The PDK used here is IHP SG13G2 with a modified .lib file: the timing, capacitance and power values were changed, while the .lef, .gds and wire RC files are unchanged. All results below are for the modified .lib, and differ from what the original PDK gives.

==> src/rtl/Cipher_defs.sv <==
// Cipher_defs: shared AES byte/word types plus sub-word scheduler state and owner encodings.
package Cipher_defs;
  typedef logic [7:0] AESByte;
  typedef AESByte [3:0] AESWord;
  typedef enum logic [1:0] {ST_IDLE, ST_BUSY, ST_DONE} t_sched_state;
  typedef enum logic {OWN_A = 1'b0, OWN_B = 1'b1} t_owner;
endpackage

==> src/rtl/sbox.sv <==
// sbox: combinational AES S-box, multiplicative inverse in GF(2^8) followed by the affine map.
module sbox
  import Cipher_defs::*;
(
  input  AESByte i_byte,
  output AESByte o_byte
);
  function automatic AESByte gf_mul(input AESByte a, input AESByte b);
    AESByte p, x;
    p = '0;
    x = a;
    for (int k = 0; k < 8; k++) begin
      p = b[k] ? p ^ x : p;
      x = {x[6:0], 1'b0} ^ (x[7] ? 8'h1b : 8'h00);
    end
    return p;
  endfunction
  AESByte w_pow, w_inv;
  // x^254 = x^-1 (and 0 maps to 0), built from x^2 * x^4 * ... * x^128
  always_comb begin
    w_pow = gf_mul(i_byte, i_byte);
    w_inv = w_pow;
    for (int k = 0; k < 6; k++) begin
      w_pow = gf_mul(w_pow, w_pow);
      w_inv = gf_mul(w_inv, w_pow);
    end
  end
  assign o_byte = w_inv ^ {w_inv[6:0], w_inv[7]} ^ {w_inv[5:0], w_inv[7:6]}
                ^ {w_inv[4:0], w_inv[7:5]} ^ {w_inv[3:0], w_inv[7:4]} ^ 8'h63;
endmodule

==> src/rtl/sub_word_sched.sv <==
// sub_word_sched: two requesters share one sbox; the granted word is substituted one byte per cycle.
module sub_word_sched
  import Cipher_defs::*;
#(
  parameter bit RR_EN = 1'b1
)
(
  input  logic   clk,
  input  logic   rst,
  input  logic   a_valid,
  input  AESWord a_word,
  output logic   a_ready,
  input  logic   b_valid,
  input  AESWord b_word,
  output logic   b_ready,
  output logic   out_valid,
  output AESWord out_word,
  output logic   out_owner,
  input  logic   out_ready
);
  t_sched_state r_state, w_state_nxt;
  logic [1:0] r_idx;
  AESWord r_word, r_res;
  t_owner r_owner, r_last;
  AESByte w_sbox_out;
  logic w_idle, w_gnt_b, w_accept;
  // B wins only when alone, or on a tie under round-robin after A was served last
  assign w_idle = r_state == ST_IDLE && !rst;
  assign w_gnt_b = b_valid && (!a_valid || (RR_EN && r_last == OWN_A));
  assign a_ready = w_idle && a_valid && !w_gnt_b;
  assign b_ready = w_idle && w_gnt_b;
  assign w_accept = a_ready || b_ready;
  assign out_valid = r_state == ST_DONE;
  assign out_word = r_res;
  assign out_owner = r_owner;
  sbox u_sbox (.i_byte(r_word[r_idx]), .o_byte(w_sbox_out));
  always_comb begin
    w_state_nxt = r_state == ST_IDLE ? (w_accept ? ST_BUSY : ST_IDLE)
                : r_state == ST_BUSY ? (r_idx == 2'd3 ? ST_DONE : ST_BUSY)
                : (out_ready ? ST_IDLE : ST_DONE);
  end
  always_ff @(posedge clk) begin
    if (rst) begin
      r_state <= ST_IDLE;
      r_idx <= '0;
      r_word <= '0;
      r_res <= '0;
      r_owner <= OWN_A;
      r_last <= OWN_B;
    end else begin
      r_state <= w_state_nxt;
      if (w_accept) begin
        r_word <= w_gnt_b ? b_word : a_word;
        r_owner <= w_gnt_b ? OWN_B : OWN_A;
        r_last <= w_gnt_b ? OWN_B : OWN_A;
        r_idx <= '0;
      end
      if (r_state == ST_BUSY) begin
        r_res[r_idx] <= w_sbox_out;
        r_idx <= r_idx + 2'd1;
      end
    end
  end
endmodule

==> config.mk <==
export PLATFORM = ihp-sg13g2
export DESIGN_NAME = sub_word_sched
export DESIGN_NICKNAME = d
export VERILOG_FILES = /design/src/rtl/Cipher_defs.sv /design/src/rtl/sbox.sv /design/src/rtl/sub_word_sched.sv
export SDC_FILE = /design/constraint.sdc
export NUM_CORES = 1
export LEC_CHECK = 0
export BUFFER_PORTS_ARGS = -buffer_cell sg13g2_buf_4
export CAP_MARGIN = 20
export CORE_ASPECT_RATIO = 1.1
export CORE_MARGIN = 20
export CORE_UTILIZATION = 50
export DETAILED_ROUTE_END_ITERATION = 8
export GPL_TIMING_DRIVEN = 0
export LIB_FILES = /design/modified/sg13g2_stdcell_typ_1p20V_25C.lib
export PLACE_DENSITY = 0.76
export SKIP_LAST_GASP = 1
export SYNTH_ARGS = -nofsm -noshare
export SYNTH_HDL_FRONTEND = slang
export SYNTH_HIERARCHICAL = 1
export SYNTH_SLANG_ARGS = --single-unit
==> constraint.sdc <==
create_clock -name clk -period 9.5 [get_ports clk]
set_input_delay 2.375 -clock clk [delete_from_list [all_inputs] [get_ports clk]]
set_output_delay 2.375 -clock clk [all_outputs]
set_load 0.05 [all_outputs]
==> ihp-sg13g2_excerpts/config.mk <==
# Excerpt of ihp-sg13g2/config.mk
# The design's config.mk overrides what is set with ?=.
export DONT_USE_CELLS += \
sg13g2_lgcp_1 \
sg13g2_sighold \
sg13g2_slgcp_1 \
sg13g2_dfrbp_2
export IO_PLACER_V ?= Metal2
export IO_PLACER_H ?= Metal3
export MIN_ROUTING_LAYER    ?= Metal2
export MAX_ROUTING_LAYER    ?= Metal5
==> ihp-sg13g2_excerpts/tech.lef <==
# Excerpt of ihp-sg13g2/lef/sg13g2_tech.lef
LAYER Metal2
  TYPE ROUTING ;
  DIRECTION VERTICAL ;
  PITCH 0.48 ;
  WIDTH 0.20 ;
END Metal2
LAYER Metal3
  TYPE ROUTING ;
  DIRECTION HORIZONTAL ;
  PITCH 0.42 ;
  WIDTH 0.20 ;
END Metal3
LAYER Metal4
  TYPE ROUTING ;
  DIRECTION VERTICAL ;
  PITCH 0.48 ;
  WIDTH 0.20 ;
END Metal4
LAYER Metal5
  TYPE ROUTING ;
  DIRECTION HORIZONTAL ;
  PITCH 0.42 ;
  WIDTH 0.20 ;
END Metal5
# Excerpt of ihp-sg13g2/lef/sg13g2_stdcell.lef
SITE CoreSite
  CLASS CORE ;
  SIZE 0.48 BY 3.78 ;
END CoreSite
==> ihp-sg13g2_excerpts/setRC.tcl <==
# Excerpt of ihp-sg13g2/setRC.tcl
# Resistance in kohm and capacitance in pF, per um of wire. Final timing uses extracted values instead.
set_layer_rc -layer Metal2 -resistance 2.53519E-03 -capacitance 1.69121E-04
set_layer_rc -layer Metal3 -resistance 1.54329E-03 -capacitance 1.82832E-04
set_layer_rc -layer Metal4 -resistance 6.31424E-04 -capacitance 1.66454E-04
set_layer_rc -layer Metal5 -resistance 6.84051E-04 -capacitance 8.57431E-05
set_wire_rc -signal -resistance 2.07259E-03 -capacitance 1.73072E-04
set_wire_rc -clock -resistance 2.48603E-03 -capacitance 1.44812E-04
==> ihp-sg13g2_excerpts/modified/cells.lib <==
/* Modified .lib (not the original IHP SG13G2 values) */
/* Excerpt of the modified library that the flow read. It holds, for a selection of cell families,
   the type with the most total area after synthesis. It also covers part of the worst setup path
   after layout. Some of that path's arcs have their delay table, with only the index points near
   the path's slews and loads. Where several tables fit an arc's edges, the slowest sets its delay;
   tables that set no delay on this path are left out. Further tables are examples, with their first
   few index points only. Everything else is left out. */
/* /design/modified/sg13g2_stdcell_typ_1p20V_25C.lib (modified) */
library (sg13g2_stdcell_typ_1p20V_25C) {
  delay_model : table_lookup;
  capacitive_load_unit (1,pf);
  leakage_power_unit : "1pW";
  time_unit : "1ns";
  voltage_unit : "1V";
  input_threshold_pct_fall : 50;
  input_threshold_pct_rise : 50;
  nom_voltage : 1.2;
  output_threshold_pct_fall : 50;
  output_threshold_pct_rise : 50;
  slew_lower_threshold_pct_fall : 20;
  slew_lower_threshold_pct_rise : 20;
  slew_upper_threshold_pct_fall : 80;
  slew_upper_threshold_pct_rise : 80;
  power_lut_template (POWER_7x7ds1) {
    variable_1 : input_transition_time;
    variable_2 : total_output_net_capacitance;
  }
  lu_table_template (TIMING_DELAY_7x7ds1) {
    variable_1 : input_net_transition;
    variable_2 : total_output_net_capacitance;
  }
  power_lut_template (passive_POWER_7x1ds1) {
    variable_1 : input_transition_time;
  }
  cell (sg13g2_a21oi_1) {
    area : 9.072;
    cell_leakage_power : 112.187;
    pin (Y) {
      direction : "output";
      function : "!((A1*A2)+B1)";
      timing () {
        related_pin : "A1";
        timing_sense : negative_unate;
        timing_type : combinational;
        cell_rise (TIMING_DELAY_7x7ds1) {
          index_1 ("0.0186, 0.0966, 0.174");
          index_2 ("0.001, 0.0234");
          values ( \
            "0.0408119, 0.155472", \
            "0.0632036, 0.183711", \
            "0.0754608, 0.207453" \
          );
        }
      }
    }
    pin (A1) {
      direction : "input";
      capacitance : 0.00388796;
      rise_capacitance : 0.00385184;
      fall_capacitance : 0.00392408;
    }
    pin (A2) {
      direction : "input";
      capacitance : 0.00393384;
      rise_capacitance : 0.00399361;
      fall_capacitance : 0.00387408;
    }
    pin (B1) {
      direction : "input";
      capacitance : 0.00371299;
      rise_capacitance : 0.00380395;
      fall_capacitance : 0.00362205;
    }
  }
  cell (sg13g2_and2_1) {
    area : 9.072;
    cell_leakage_power : 105.96;
    pin (X) {
      direction : "output";
      function : "(A*B)";
    }
    pin (A) {
      direction : "input";
      capacitance : 0.00241543;
      rise_capacitance : 0.00241715;
      fall_capacitance : 0.0024137;
    }
    pin (B) {
      direction : "input";
      capacitance : 0.00240931;
      rise_capacitance : 0.00246002;
      fall_capacitance : 0.0023586;
    }
  }
  cell (sg13g2_and3_2) {
    area : 12.7008;
    pin (X) {
      direction : "output";
      function : "(A*B*C)";
      timing () {
        related_pin : "B";
        timing_sense : positive_unate;
        timing_type : combinational;
        cell_fall (TIMING_DELAY_7x7ds1) {
          index_1 ("0.0186, 0.0966");
          index_2 ("0.001, 0.0468");
          values ( \
            "0.0501101, 0.092464", \
            "0.0757408, 0.118602" \
          );
        }
      }
    }
    pin (A) {
      direction : "input";
      capacitance : 0.00242674;
      rise_capacitance : 0.00242319;
      fall_capacitance : 0.00243028;
    }
    pin (B) {
      direction : "input";
      capacitance : 0.00239776;
      rise_capacitance : 0.00244229;
      fall_capacitance : 0.00235324;
    }
    pin (C) {
      direction : "input";
      capacitance : 0.00240145;
      rise_capacitance : 0.00245666;
      fall_capacitance : 0.00234623;
    }
  }
  cell (sg13g2_buf_1) {
    area : 7.2576;
    cell_leakage_power : 167.682;
    pin (X) {
      direction : "output";
      function : "A";
      timing () {
        related_pin : "A";
        timing_sense : positive_unate;
        timing_type : combinational;
        cell_fall (TIMING_DELAY_7x7ds1) {
          index_1 ("0.0186, 0.0966");
          index_2 ("0.001, 0.0234");
          values ( \
            "0.0474285, 0.0971019", \
            "0.0769332, 0.127922" \
          );
        }
      }
    }
    pin (A) {
      direction : "input";
      capacitance : 0.00271607;
      rise_capacitance : 0.00275128;
      fall_capacitance : 0.00268086;
    }
  }
  cell (sg13g2_dfrbpq_1) {
    area : 48.9888;
    cell_leakage_power : 382.887;
    pin (Q) {
      direction : "output";
      function : "IQ";
    }
    pin (CLK) {
      direction : "input";
      capacitance : 0.00351749;
      rise_capacitance : 0.00377107;
      fall_capacitance : 0.00322165;
      internal_power () {
        rise_power (passive_POWER_7x1ds1) {
          index_1 ("0.0186, 0.0966, 0.174");
          values ( \
            "0.0100526, 0.00970106, 0.00972508" \
          );
        }
      }
    }
    pin (D) {
      direction : "input";
      capacitance : 0.00180292;
      rise_capacitance : 0.0017901;
      fall_capacitance : 0.00181574;
    }
    pin (RESET_B) {
      direction : "input";
      capacitance : 0.00646006;
      rise_capacitance : 0.00647267;
      fall_capacitance : 0.00644954;
    }
    ff (IQ,IQN) {
      clear : "RESET_B'";
      clocked_on : "CLK";
      next_state : "D";
    }
  }
  cell (sg13g2_dfrbpq_2) {
    area : 50.8032;
    pin (Q) {
      direction : "output";
      function : "IQ";
      timing () {
        related_pin : "CLK";
        timing_sense : non_unate;
        timing_type : rising_edge;
        cell_rise (TIMING_DELAY_7x7ds1) {
          index_1 ("0.0186, 0.0966, 0.174");
          index_2 ("0.001, 0.0468, 0.078");
          values ( \
            "0.175853, 0.251207, 0.296944", \
            "0.215279, 0.290624, 0.336327", \
            "0.242251, 0.317579, 0.363238" \
          );
        }
      }
    }
    pin (CLK) {
      direction : "input";
      capacitance : 0.00352941;
      rise_capacitance : 0.00378342;
      fall_capacitance : 0.00323305;
    }
    pin (D) {
      direction : "input";
      capacitance : 0.00180757;
      rise_capacitance : 0.00179493;
      fall_capacitance : 0.00182021;
    }
    pin (RESET_B) {
      direction : "input";
      capacitance : 0.00651601;
      rise_capacitance : 0.00652917;
      fall_capacitance : 0.00650505;
    }
    ff (IQ,IQN) {
      clear : "RESET_B'";
      clocked_on : "CLK";
      next_state : "D";
    }
  }
  cell (sg13g2_inv_1) {
    area : 5.4432;
    cell_leakage_power : 42.8422;
    pin (Y) {
      direction : "output";
      function : "!(A)";
      timing () {
        related_pin : "A";
        timing_sense : negative_unate;
        timing_type : combinational;
        cell_rise (TIMING_DELAY_7x7ds1) {
          index_1 ("0.0186, 0.0966, 0.174");
          index_2 ("0.001, 0.0234");
          values ( \
            "0.01748, 0.0721624", \
            "0.0338584, 0.108272", \
            "0.0420404, 0.136876" \
          );
        }
      }
    }
    pin (A) {
      direction : "input";
      capacitance : 0.00372769;
      rise_capacitance : 0.00379496;
      fall_capacitance : 0.00366042;
    }
  }
  cell (sg13g2_mux2_1) {
    area : 18.144;
    cell_leakage_power : 209.388;
    pin (X) {
      direction : "output";
      function : "(!S*A0)+(S*A1)";
    }
    pin (A0) {
      direction : "input";
      capacitance : 0.00305861;
      rise_capacitance : 0.00310531;
      fall_capacitance : 0.00301189;
    }
    pin (A1) {
      direction : "input";
      capacitance : 0.00317307;
      rise_capacitance : 0.00321959;
      fall_capacitance : 0.00312655;
    }
    pin (S) {
      direction : "input";
      capacitance : 0.00555534;
      rise_capacitance : 0.00560625;
      fall_capacitance : 0.00550443;
    }
  }
  cell (sg13g2_mux4_1) {
    area : 38.1024;
    pin (X) {
      direction : "output";
      function : "(A0*(!S0*!S1))+(A1*(S0*!S1))+(A2*(!S0*S1))+(A3*(S0*S1))";
      timing () {
        related_pin : "S0";
        timing_sense : negative_unate;
        timing_type : combinational;
        when : "(A2 * !A3 * S1)";
        cell_fall (TIMING_DELAY_7x7ds1) {
          index_1 ("0.0186, 0.0966");
          index_2 ("0.001, 0.0234, 0.039");
          values ( \
            "0.21237, 0.300599, 0.344445", \
            "0.255527, 0.343602, 0.387566" \
          );
        }
      }
    }
    pin (A0) {
      direction : "input";
      capacitance : 0.00306064;
      rise_capacitance : 0.00310847;
      fall_capacitance : 0.00301281;
    }
    pin (A1) {
      direction : "input";
      capacitance : 0.00303571;
      rise_capacitance : 0.00308061;
      fall_capacitance : 0.00299083;
    }
    pin (A2) {
      direction : "input";
      capacitance : 0.00305916;
      rise_capacitance : 0.00310508;
      fall_capacitance : 0.00301323;
    }
    pin (A3) {
      direction : "input";
      capacitance : 0.00312709;
      rise_capacitance : 0.00317173;
      fall_capacitance : 0.00308244;
    }
    pin (S0) {
      direction : "input";
      capacitance : 0.00907366;
      rise_capacitance : 0.0108137;
      fall_capacitance : 0.00733359;
    }
    pin (S1) {
      direction : "input";
      capacitance : 0.00551985;
      rise_capacitance : 0.00558063;
      fall_capacitance : 0.00545908;
    }
  }
  cell (sg13g2_nand2_1) {
    area : 7.2576;
    cell_leakage_power : 71.4961;
    pin (Y) {
      direction : "output";
      function : "!(A*B)";
      timing () {
        related_pin : "B";
        timing_sense : negative_unate;
        timing_type : combinational;
        cell_fall (TIMING_DELAY_7x7ds1) {
          index_1 ("0.0186, 0.0966");
          index_2 ("0.001, 0.0234");
          values ( \
            "0.0262957, 0.0961313", \
            "0.0447708, 0.123795" \
          );
        }
      }
    }
    pin (A) {
      direction : "input";
      capacitance : 0.00383829;
      rise_capacitance : 0.00389376;
      fall_capacitance : 0.00378281;
    }
    pin (B) {
      direction : "input";
      capacitance : 0.0039609;
      rise_capacitance : 0.00411772;
      fall_capacitance : 0.00380407;
    }
  }
  cell (sg13g2_nor2_1) {
    area : 7.2576;
    cell_leakage_power : 92.8743;
    pin (Y) {
      direction : "output";
      function : "!(A+B)";
      timing () {
        related_pin : "A";
        timing_sense : negative_unate;
        timing_type : combinational;
        cell_rise (TIMING_DELAY_7x7ds1) {
          index_1 ("0.0186, 0.0966");
          index_2 ("0.001, 0.0234, 0.039");
          values ( \
            "0.0285246, 0.117584, 0.178633", \
            "0.0446152, 0.138747, 0.200002" \
          );
        }
      }
      internal_power () {
        related_pin : "B";
        rise_power (POWER_7x7ds1) {
          index_1 ("0.0186, 0.0966");
          index_2 ("0.001, 0.0234, 0.039");
          values ( \
            "0.00199674, 0.00237021, 0.00237245", \
            "0.00192217, 0.00214379, 0.00217554" \
          );
        }
      }
    }
    pin (A) {
      direction : "input";
      capacitance : 0.00383126;
      rise_capacitance : 0.00379535;
      fall_capacitance : 0.00386717;
    }
    pin (B) {
      direction : "input";
      capacitance : 0.00367802;
      rise_capacitance : 0.00377089;
      fall_capacitance : 0.00358513;
    }
  }
  cell (sg13g2_o21ai_1) {
    area : 9.072;
    cell_leakage_power : 89.9144;
    pin (Y) {
      direction : "output";
      function : "!((A1+A2)*B1)";
      timing () {
        related_pin : "A1";
        timing_sense : negative_unate;
        timing_type : combinational;
        cell_rise (TIMING_DELAY_7x7ds1) {
          index_1 ("0.0186, 0.0966");
          index_2 ("0.001, 0.0234");
          values ( \
            "0.0574837, 0.192319", \
            "0.0819995, 0.220188" \
          );
        }
      }
    }
    pin (A1) {
      direction : "input";
      capacitance : 0.00323669;
      rise_capacitance : 0.00332561;
      fall_capacitance : 0.00314776;
    }
    pin (A2) {
      direction : "input";
      capacitance : 0.00320698;
      rise_capacitance : 0.00338644;
      fall_capacitance : 0.00302751;
    }
    pin (B1) {
      direction : "input";
      capacitance : 0.00308124;
      rise_capacitance : 0.00316764;
      fall_capacitance : 0.00299485;
    }
  }
  cell (sg13g2_or2_1) {
    area : 9.072;
    cell_leakage_power : 124.087;
    pin (X) {
      direction : "output";
      function : "(A+B)";
    }
    pin (A) {
      direction : "input";
      capacitance : 0.00239469;
      rise_capacitance : 0.00238552;
      fall_capacitance : 0.00240384;
    }
    pin (B) {
      direction : "input";
      capacitance : 0.00222821;
      rise_capacitance : 0.00227849;
      fall_capacitance : 0.00217791;
    }
  }
  cell (sg13g2_or4_1) {
    area : 14.5152;
    pin (X) {
      direction : "output";
      function : "(A+B+C+D)";
      timing () {
        related_pin : "D";
        timing_sense : positive_unate;
        timing_type : combinational;
        cell_fall (TIMING_DELAY_7x7ds1) {
          index_1 ("0.0186, 0.0966");
          index_2 ("0.001, 0.0234, 0.039");
          values ( \
            "0.104131, 0.168305, 0.199308", \
            "0.123266, 0.187702, 0.218424" \
          );
        }
      }
    }
    pin (A) {
      direction : "input";
      capacitance : 0.00251021;
      rise_capacitance : 0.00252299;
      fall_capacitance : 0.00249744;
    }
    pin (B) {
      direction : "input";
      capacitance : 0.00242224;
      rise_capacitance : 0.00245628;
      fall_capacitance : 0.0023882;
    }
    pin (C) {
      direction : "input";
      capacitance : 0.00239046;
      rise_capacitance : 0.00243991;
      fall_capacitance : 0.00234102;
    }
    pin (D) {
      direction : "input";
      capacitance : 0.00231082;
      rise_capacitance : 0.00241197;
      fall_capacitance : 0.00220967;
    }
  }
  cell (sg13g2_tiehi) {
    area : 7.2576;
    cell_leakage_power : 40.0656;
    pin (L_HI) {
      direction : "output";
      function : "1";
    }
  }
  cell (sg13g2_xnor2_1) {
    area : 14.5152;
    cell_leakage_power : 274.621;
    pin (Y) {
      direction : "output";
      function : "!(A^B)";
      timing () {
        related_pin : "B";
        timing_sense : positive_unate;
        timing_type : combinational;
        when : "A";
        cell_rise (TIMING_DELAY_7x7ds1) {
          index_1 ("0.0966, 0.174");
          index_2 ("0.001, 0.0234, 0.039");
          values ( \
            "0.111367, 0.187215, 0.235173", \
            "0.135064, 0.211903, 0.260092" \
          );
        }
      }
      internal_power () {
        related_pin : "B";
        rise_power (POWER_7x7ds1) {
          index_1 ("0.0186, 0.0966");
          index_2 ("0.001, 0.0234, 0.039");
          values ( \
            "0.00843194, 0.0083969, 0.0082056", \
            "0.00807452, 0.00824163, 0.00820102" \
          );
        }
      }
    }
    pin (A) {
      direction : "input";
      capacitance : 0.00545314;
      rise_capacitance : 0.00548533;
      fall_capacitance : 0.00542094;
    }
    pin (B) {
      direction : "input";
      capacitance : 0.00493566;
      rise_capacitance : 0.00495632;
      fall_capacitance : 0.004915;
    }
  }
}
# results with the modified .lib
The excerpt's cells in the synthesized netlist
{ "synth_cell_usage": {"columns": ["cell_type", "n", "total_area_um2"], "rows": [
  ["xnor2_1", 514, 7460.8],
  ["dfrbpq_1", 70, 3429.2],
  ["nor2_1", 269, 1952.3],
  ["buf_1", 228, 1654.7],
  ["o21ai_1", 171, 1551.3],
  ["nand2_1", 197, 1429.7],
  ["a21oi_1", 146, 1324.5],
  ["mux2_1", 61, 1106.8],
  ["mux4_1", 11, 419.1],
  ["and2_1", 37, 335.7],
  ["inv_1", 42, 228.6],
  ["or2_1", 25, 226.8],
  ["or4_1", 6, 87.1],
  ["and3_2", 1, 12.7],
  ["tiehi", 1, 7.3],
  ["types not in the excerpt (25)", 786, 8811.8],
  ["total", 2565, 30038.5]
]} }

Worst setup path after layout, arc by arc
With extracted wires. A load is pins plus wire; the timer also models wire resistance, so a delay can differ from the table's value at that load.
{ "layout_launch": {"path_type": "register to register", "launch_clock_arrival_ns": 0.2821} }
{ "layout_path_arcs": {"columns": ["cell_type", "arc", "edge_in_out", "wire_delay_in_ns", "input_slew_ns", "fanout", "output_load_pF", "arc_delay_ns"], "rows": [
  ["dfrbpq_2", "CLK to Q", "rise to rise", 0.0000, 0.0268, 1, 0.0113, 0.1970],
  ["buf_8", "A to X", "rise to rise", 0.0001, 0.0388, 4, 0.0375, 0.0717],
  ["buf_16", "A to X", "rise to rise", 0.0008, 0.0286, 8, 0.1077, 0.0727],
  ["mux4_1", "S0 to X", "rise to fall", 0.0008, 0.0355, 2, 0.0177, 0.2873],
  ["buf_8", "A to X", "fall to fall", 0.0002, 0.0930, 3, 0.0153, 0.0932],
  ["xor2_1", "B to X", "fall to fall", 0.0002, 0.0214, 1, 0.0073, 0.1101],
  ["buf_4", "A to X", "fall to fall", 0.0001, 0.0680, 4, 0.0257, 0.0929],
  ["buf_1", "A to X", "fall to fall", 0.0005, 0.0311, 2, 0.0105, 0.0733],
  ["or4_1", "D to X", "fall to fall", 0.0002, 0.0373, 1, 0.0063, 0.1238],
  ["and3_2", "B to X", "fall to fall", 0.0001, 0.0376, 2, 0.0125, 0.0670],
  ["a221oi_1", "A1 to Y", "fall to rise", 0.0002, 0.0229, 1, 0.0099, 0.1637],
  ["buf_2", "A to X", "rise to rise", 0.0002, 0.1626, 3, 0.0241, 0.1354],
  ["[... 57 more ...]", null, null, null, null, null, null, null],
  ["nand2_1", "B to Y", "rise to fall", 0.0001, 0.0946, 1, 0.0116, 0.0813],
  ["xnor2_1", "A to Y", "fall to rise", 0.0002, 0.0702, 1, 0.0077, 0.1256],
  ["xnor2_1", "B to Y", "rise to rise", 0.0001, 0.1043, 1, 0.0065, 0.1325],
  ["xnor2_1", "A to Y", "rise to rise", 0.0001, 0.1029, 2, 0.0107, 0.1586],
  ["xor2_1", "B to X", "rise to rise", 0.0001, 0.1447, 2, 0.0188, 0.2478],
  ["xnor2_1", "A to Y", "rise to rise", 0.0005, 0.2065, 1, 0.0040, 0.1565],
  ["buf_2", "A to X", "rise to rise", 0.0000, 0.0958, 2, 0.0209, 0.1114],
  ["xnor2_1", "A to Y", "rise to rise", 0.0006, 0.0489, 1, 0.0047, 0.1068],
  ["buf_2", "A to X", "rise to rise", 0.0000, 0.0997, 3, 0.0251, 0.1184],
  ["buf_1", "A to X", "rise to rise", 0.0007, 0.0562, 1, 0.0097, 0.0822],
  ["nand3_1", "A to Y", "rise to fall", 0.0002, 0.0440, 1, 0.0099, 0.0809],
  ["a21oi_1", "A1 to Y", "fall to rise", 0.0002, 0.0900, 1, 0.0042, 0.0785]
]} }
{ "layout_capture": {"t_arrival_ns": 9.9574, "required_ns": 9.6579, "path_slack_ns": -0.2995} }

# results with the modified .lib
==> results.json <==
{
  "highest_layer": "Metal5",
  "min_period_ps": 9799,
  "routed_length_per_instance_um": 28.90,
  "worstPathRequired_ps": 9660,
  "max_stage_delay_ps": 290,
  "min_period_over_period": 1.032,
  "yosys.area.top_type": "sg13g2_xnor2_1",
  "clock-root-buffer": "sg13g2_buf_8",
  "ctsHoldBuffers": 0,
  "place.gp.congestion": 0.5742,
  "holdPathStages": 2,
  "register_cell_area_after_layout_mm2": 0.003433,
  "metal4RoutedLength_um": 14740,
  "rsz0062_at_grt": "true",
  "dieHeight_um": 297.1,
  "number_of_antenna_violations_at_the_first_check_in_global_routing": 0,
  "kind_of_end_point_of_the_critical_path": "flip-flop",
  "ys_seq_elements": 70,
  "final_layout_size_suffix_gt1_frac": 0.1387,
  "drt_wl_total_um": 93350,
  "seq_area_frac_synth": 0.1142,
  "rows": 67,
  "cts_num_sinks": 70,
  "drtIter0Drc": 2262,
  "min-delay-start": "r_word[29]",
  "hold_viol_final": 0,
  "netlist_instances": 2565,
  "drtPass1Iterations": 5,
  "vias": 21640,
  "layout.filler_cells": 3116,
  "grt_start_max_net_pins": 17,
  "die-area_mm2": 0.08131,
  "gr-total-overflow": 0,
  "synth.lib_cells_used.distinct": 40,
  "drt-metal2-wl_um": 41960,
  "worst_path_fanout_max": 8,
  "critPathBufInv": 33,
  "initial_core_util": 0.5085,
  "timing.critical_path.mode_cell": "sg13g2_xnor2_1",
  "grt_pass1_wl_um": 137300,
  "cp_data_arrival_time_ps": 9960,
  "synth.cell_area_mm2": 0.03004,
  "ioPinCount": 105,
  "average_instance_area_after_synthesis_um2": 11.71,
  "drv_cap": 0,
  "die-width_um": 273.7,
  "timing_worst_setup_path_type": "reg -> reg",
  "place_ws_ps": -2735,
  "yosys-top-cells-area": "sg13g2_xnor2_1, sg13g2_dfrbpq_1, sg13g2_nor2_1, sg13g2_xor2_1, sg13g2_buf_1",
  "cts-root-to-sink-buffers": 2,
  "ff2ff_setup_slack_ps": -300,
  "min_delay_worst_endpoint": "r_word[29]",
  "layout.nets": 3291,
  "drcViolationCount": 0,
  "area_delta_synth_final_pct": 24.96,
  "yosysWarningCount": 4,
  "status": "finished, violations left",
  "cpMaxStageDelayCell": "sg13g2_mux4_1",
  "post_drt_via_cell_ratio": 6.698,
  "ctsHtreeMaxLevel": 4,
  "failed_checks": "max-fanout violations, negative setup slack",
  "floorplan.core_area_mm2": 0.05908,
  "skew_ps": 21.60,
  "grt_use_total": 0.1406,
  "setup-violations-final": 32,
  "worst_setup_path_start_kind": "flip-flop",
  "clock_latency_late_sink_ps": 290,
  "antenna_left": 0,
  "portBuffers": 102,
  "maxSlewHeadroom": 0.8229,
  "metal3_wirelength_um": 36320,
  "r2r_cell_count": 80,
  "well_tap_count": 0,
  "regToRegStartpoint": "r_idx[0]",
  "fanout_violations": 1,
  "drv_slew": 0,
  "crit-reg2reg-capture": "out_word[28]",
  "layout_setup_ws_ps": -299.5,
  "via_count_of_the_first_global_routing_pass": 19690,
  "tritoncts_clock_tree": "done",
  "worst_min_path_class": "reg -> reg",
  "max_freq_ghz": 0.1020,
  "dpl.hpwl_um": 70070,
  "diodes": 0,
  "timing.critical_path.from": "r_idx[0]",
  "synth_largest_type_area_fraction": 0.2484,
  "clkTransAtPathRegs_ps": 30,
  "tritoncts.num_buffers": 17,
  "critical-path-top-delay-family": "XOR/XNOR gates",
  "area_occupied_by_multi_input_gates_mm2": 0.02385,
  "timing_worst_slew_pin_value_ps": 444.0
}
## tightest hold or removal path, stage by stage, from the launching register on
cell and delay [ps]:
sg13g2_dfrbpq_1 190, sg13g2_a21oi_1 40, sg13g2_nor4_1 30
## per-stage QoR
stage | TNS [ps] | std cells | util | hold WS, ps | instance area (um2)
global route | -22950 | 3230 | 0.6354 | 322.2 | 37540
finish | -6640 | 3230 | 0.6354 | 296.6 | 37540
detailed placement | -82320 | 2922 | 0.5649 | 288.1 | 33370
floorplan | 0 | 2634 | - | 272.8 | 30540
CTS | 0 | 3137 | 0.6172 | 298.3 | 36460
global placement | -29450 | 2736 | 0.5420 | 288.2 | 32020
## cell usage after synthesis (all sizes together)
| master | number |
|---|---|
| or4 | 6 |
| nand2 | 199 |
| xor2 | 119 |
| nand3 | 89 |
| nand3b | 10 |
| o21ai | 171 |
| inv | 44 |
| nor4 | 111 |
| nor2 | 270 |
| nand4 | 19 |
| nor2b | 58 |
| mux4 | 11 |
| or3 | 16 |
| a21oi | 147 |
| and3 | 17 |
| buf | 318 |
| and4 | 9 |
| dfrbpq | 70 |
| a22oi | 68 |
| a221oi | 29 |
| a21o | 25 |
| tiehi | 1 |
| or2 | 25 |
| nor3 | 84 |
| nand2b | 37 |
| and2 | 37 |
| mux2 | 61 |
| xnor2 | 514 |
## layout make-up
cell class                      count  share of cell area
Sequential cell                    70             0.09145
Timing Repair Buffer              585              0.1559
Inverter                           44            0.006767
Tie cell                           70             0.01353
Clock inverter                     10            0.001450
Multi-Input combinational cell   2132              0.6353
Clock buffer                       17             0.01996
Buffer                            302             0.07564
## worst max path at each step
| stage | to | slack, ps | cells past startpoint |
|---|---|---|---|
| global placement | out_word[13] | -1000 | 60 |
| finish | out_word[28] | -300 | 80 |
| CTS | out_word[12] | 1 | 79 |
| global route | out_word[28] | -840 | 81 |
| detailed placement | out_word[13] | -2740 | 75 |
| floorplan | out_word[13] | 640 | 62 |
## layer usage
layer / global-route usage / vias to the layer above
Metal1: - / 9927
Metal2: 0.3579 / 9768
Metal3: 0.1940 / 1891
Metal4: 0.03216 / 49
Metal5: 0 / -
## layout by cell type (no fill, tap or decap), types with 16 or more instances in the layout
master / synthesis / final
sg13g2_buf_16: 0 / 20
sg13g2_nor2_1: 269 / 262
sg13g2_dfrbpq_1: 70 / 68
sg13g2_buf_2: 63 / 168
sg13g2_xor2_1: 119 / 119
sg13g2_a22oi_1: 68 / 68
sg13g2_mux2_1: 61 / 61
sg13g2_buf_4: 22 / 171
sg13g2_buf_1: 228 / 510
sg13g2_nor2b_1: 57 / 50
sg13g2_nor3_1: 83 / 78
sg13g2_a21o_1: 25 / 24
sg13g2_nand2_1: 197 / 192
sg13g2_nand4_1: 19 / 19
sg13g2_nor4_1: 110 / 109
sg13g2_tiehi: 1 / 70
sg13g2_and3_1: 16 / 16
sg13g2_buf_8: 5 / 35
sg13g2_inv_1: 42 / 46
sg13g2_nand2b_1: 36 / 36
sg13g2_nand3_1: 89 / 89
sg13g2_o21ai_1: 171 / 171
sg13g2_a21oi_1: 146 / 141
sg13g2_xnor2_1: 514 / 514
sg13g2_or2_1: 25 / 25
sg13g2_and2_1: 37 / 35
sg13g2_a221oi_1: 29 / 29
sg13g2_or3_1: 16 / 16
## kinds of logic after synthesis
| logic type | share of synthesized area |
|---|---|
| flops | 0.1142 |
| mux | 0.05080 |
| simple gates | 0.2868 |
| other cells | 0.0002416 |
| xor+xnor | 0.3059 |
| buf+inv | 0.09676 |
| compound gates | 0.1454 |
## flip-flops by register name, indices dropped and copies added (netlist names)
register   count
out_owner      1
r_state        2
r_idx          2
r_last         1
out_word      32
r_word        32
## repair_timing
item	in CTS	in global routing
setup buffers	195	109
gates resized for setup	217	72
setup endpoints to repair	32	32
pin swaps	139	134
Power is left out: the tool's default activity adds up to more than one toggle a clock period on the data nets, which glitch-free logic cannot reach.
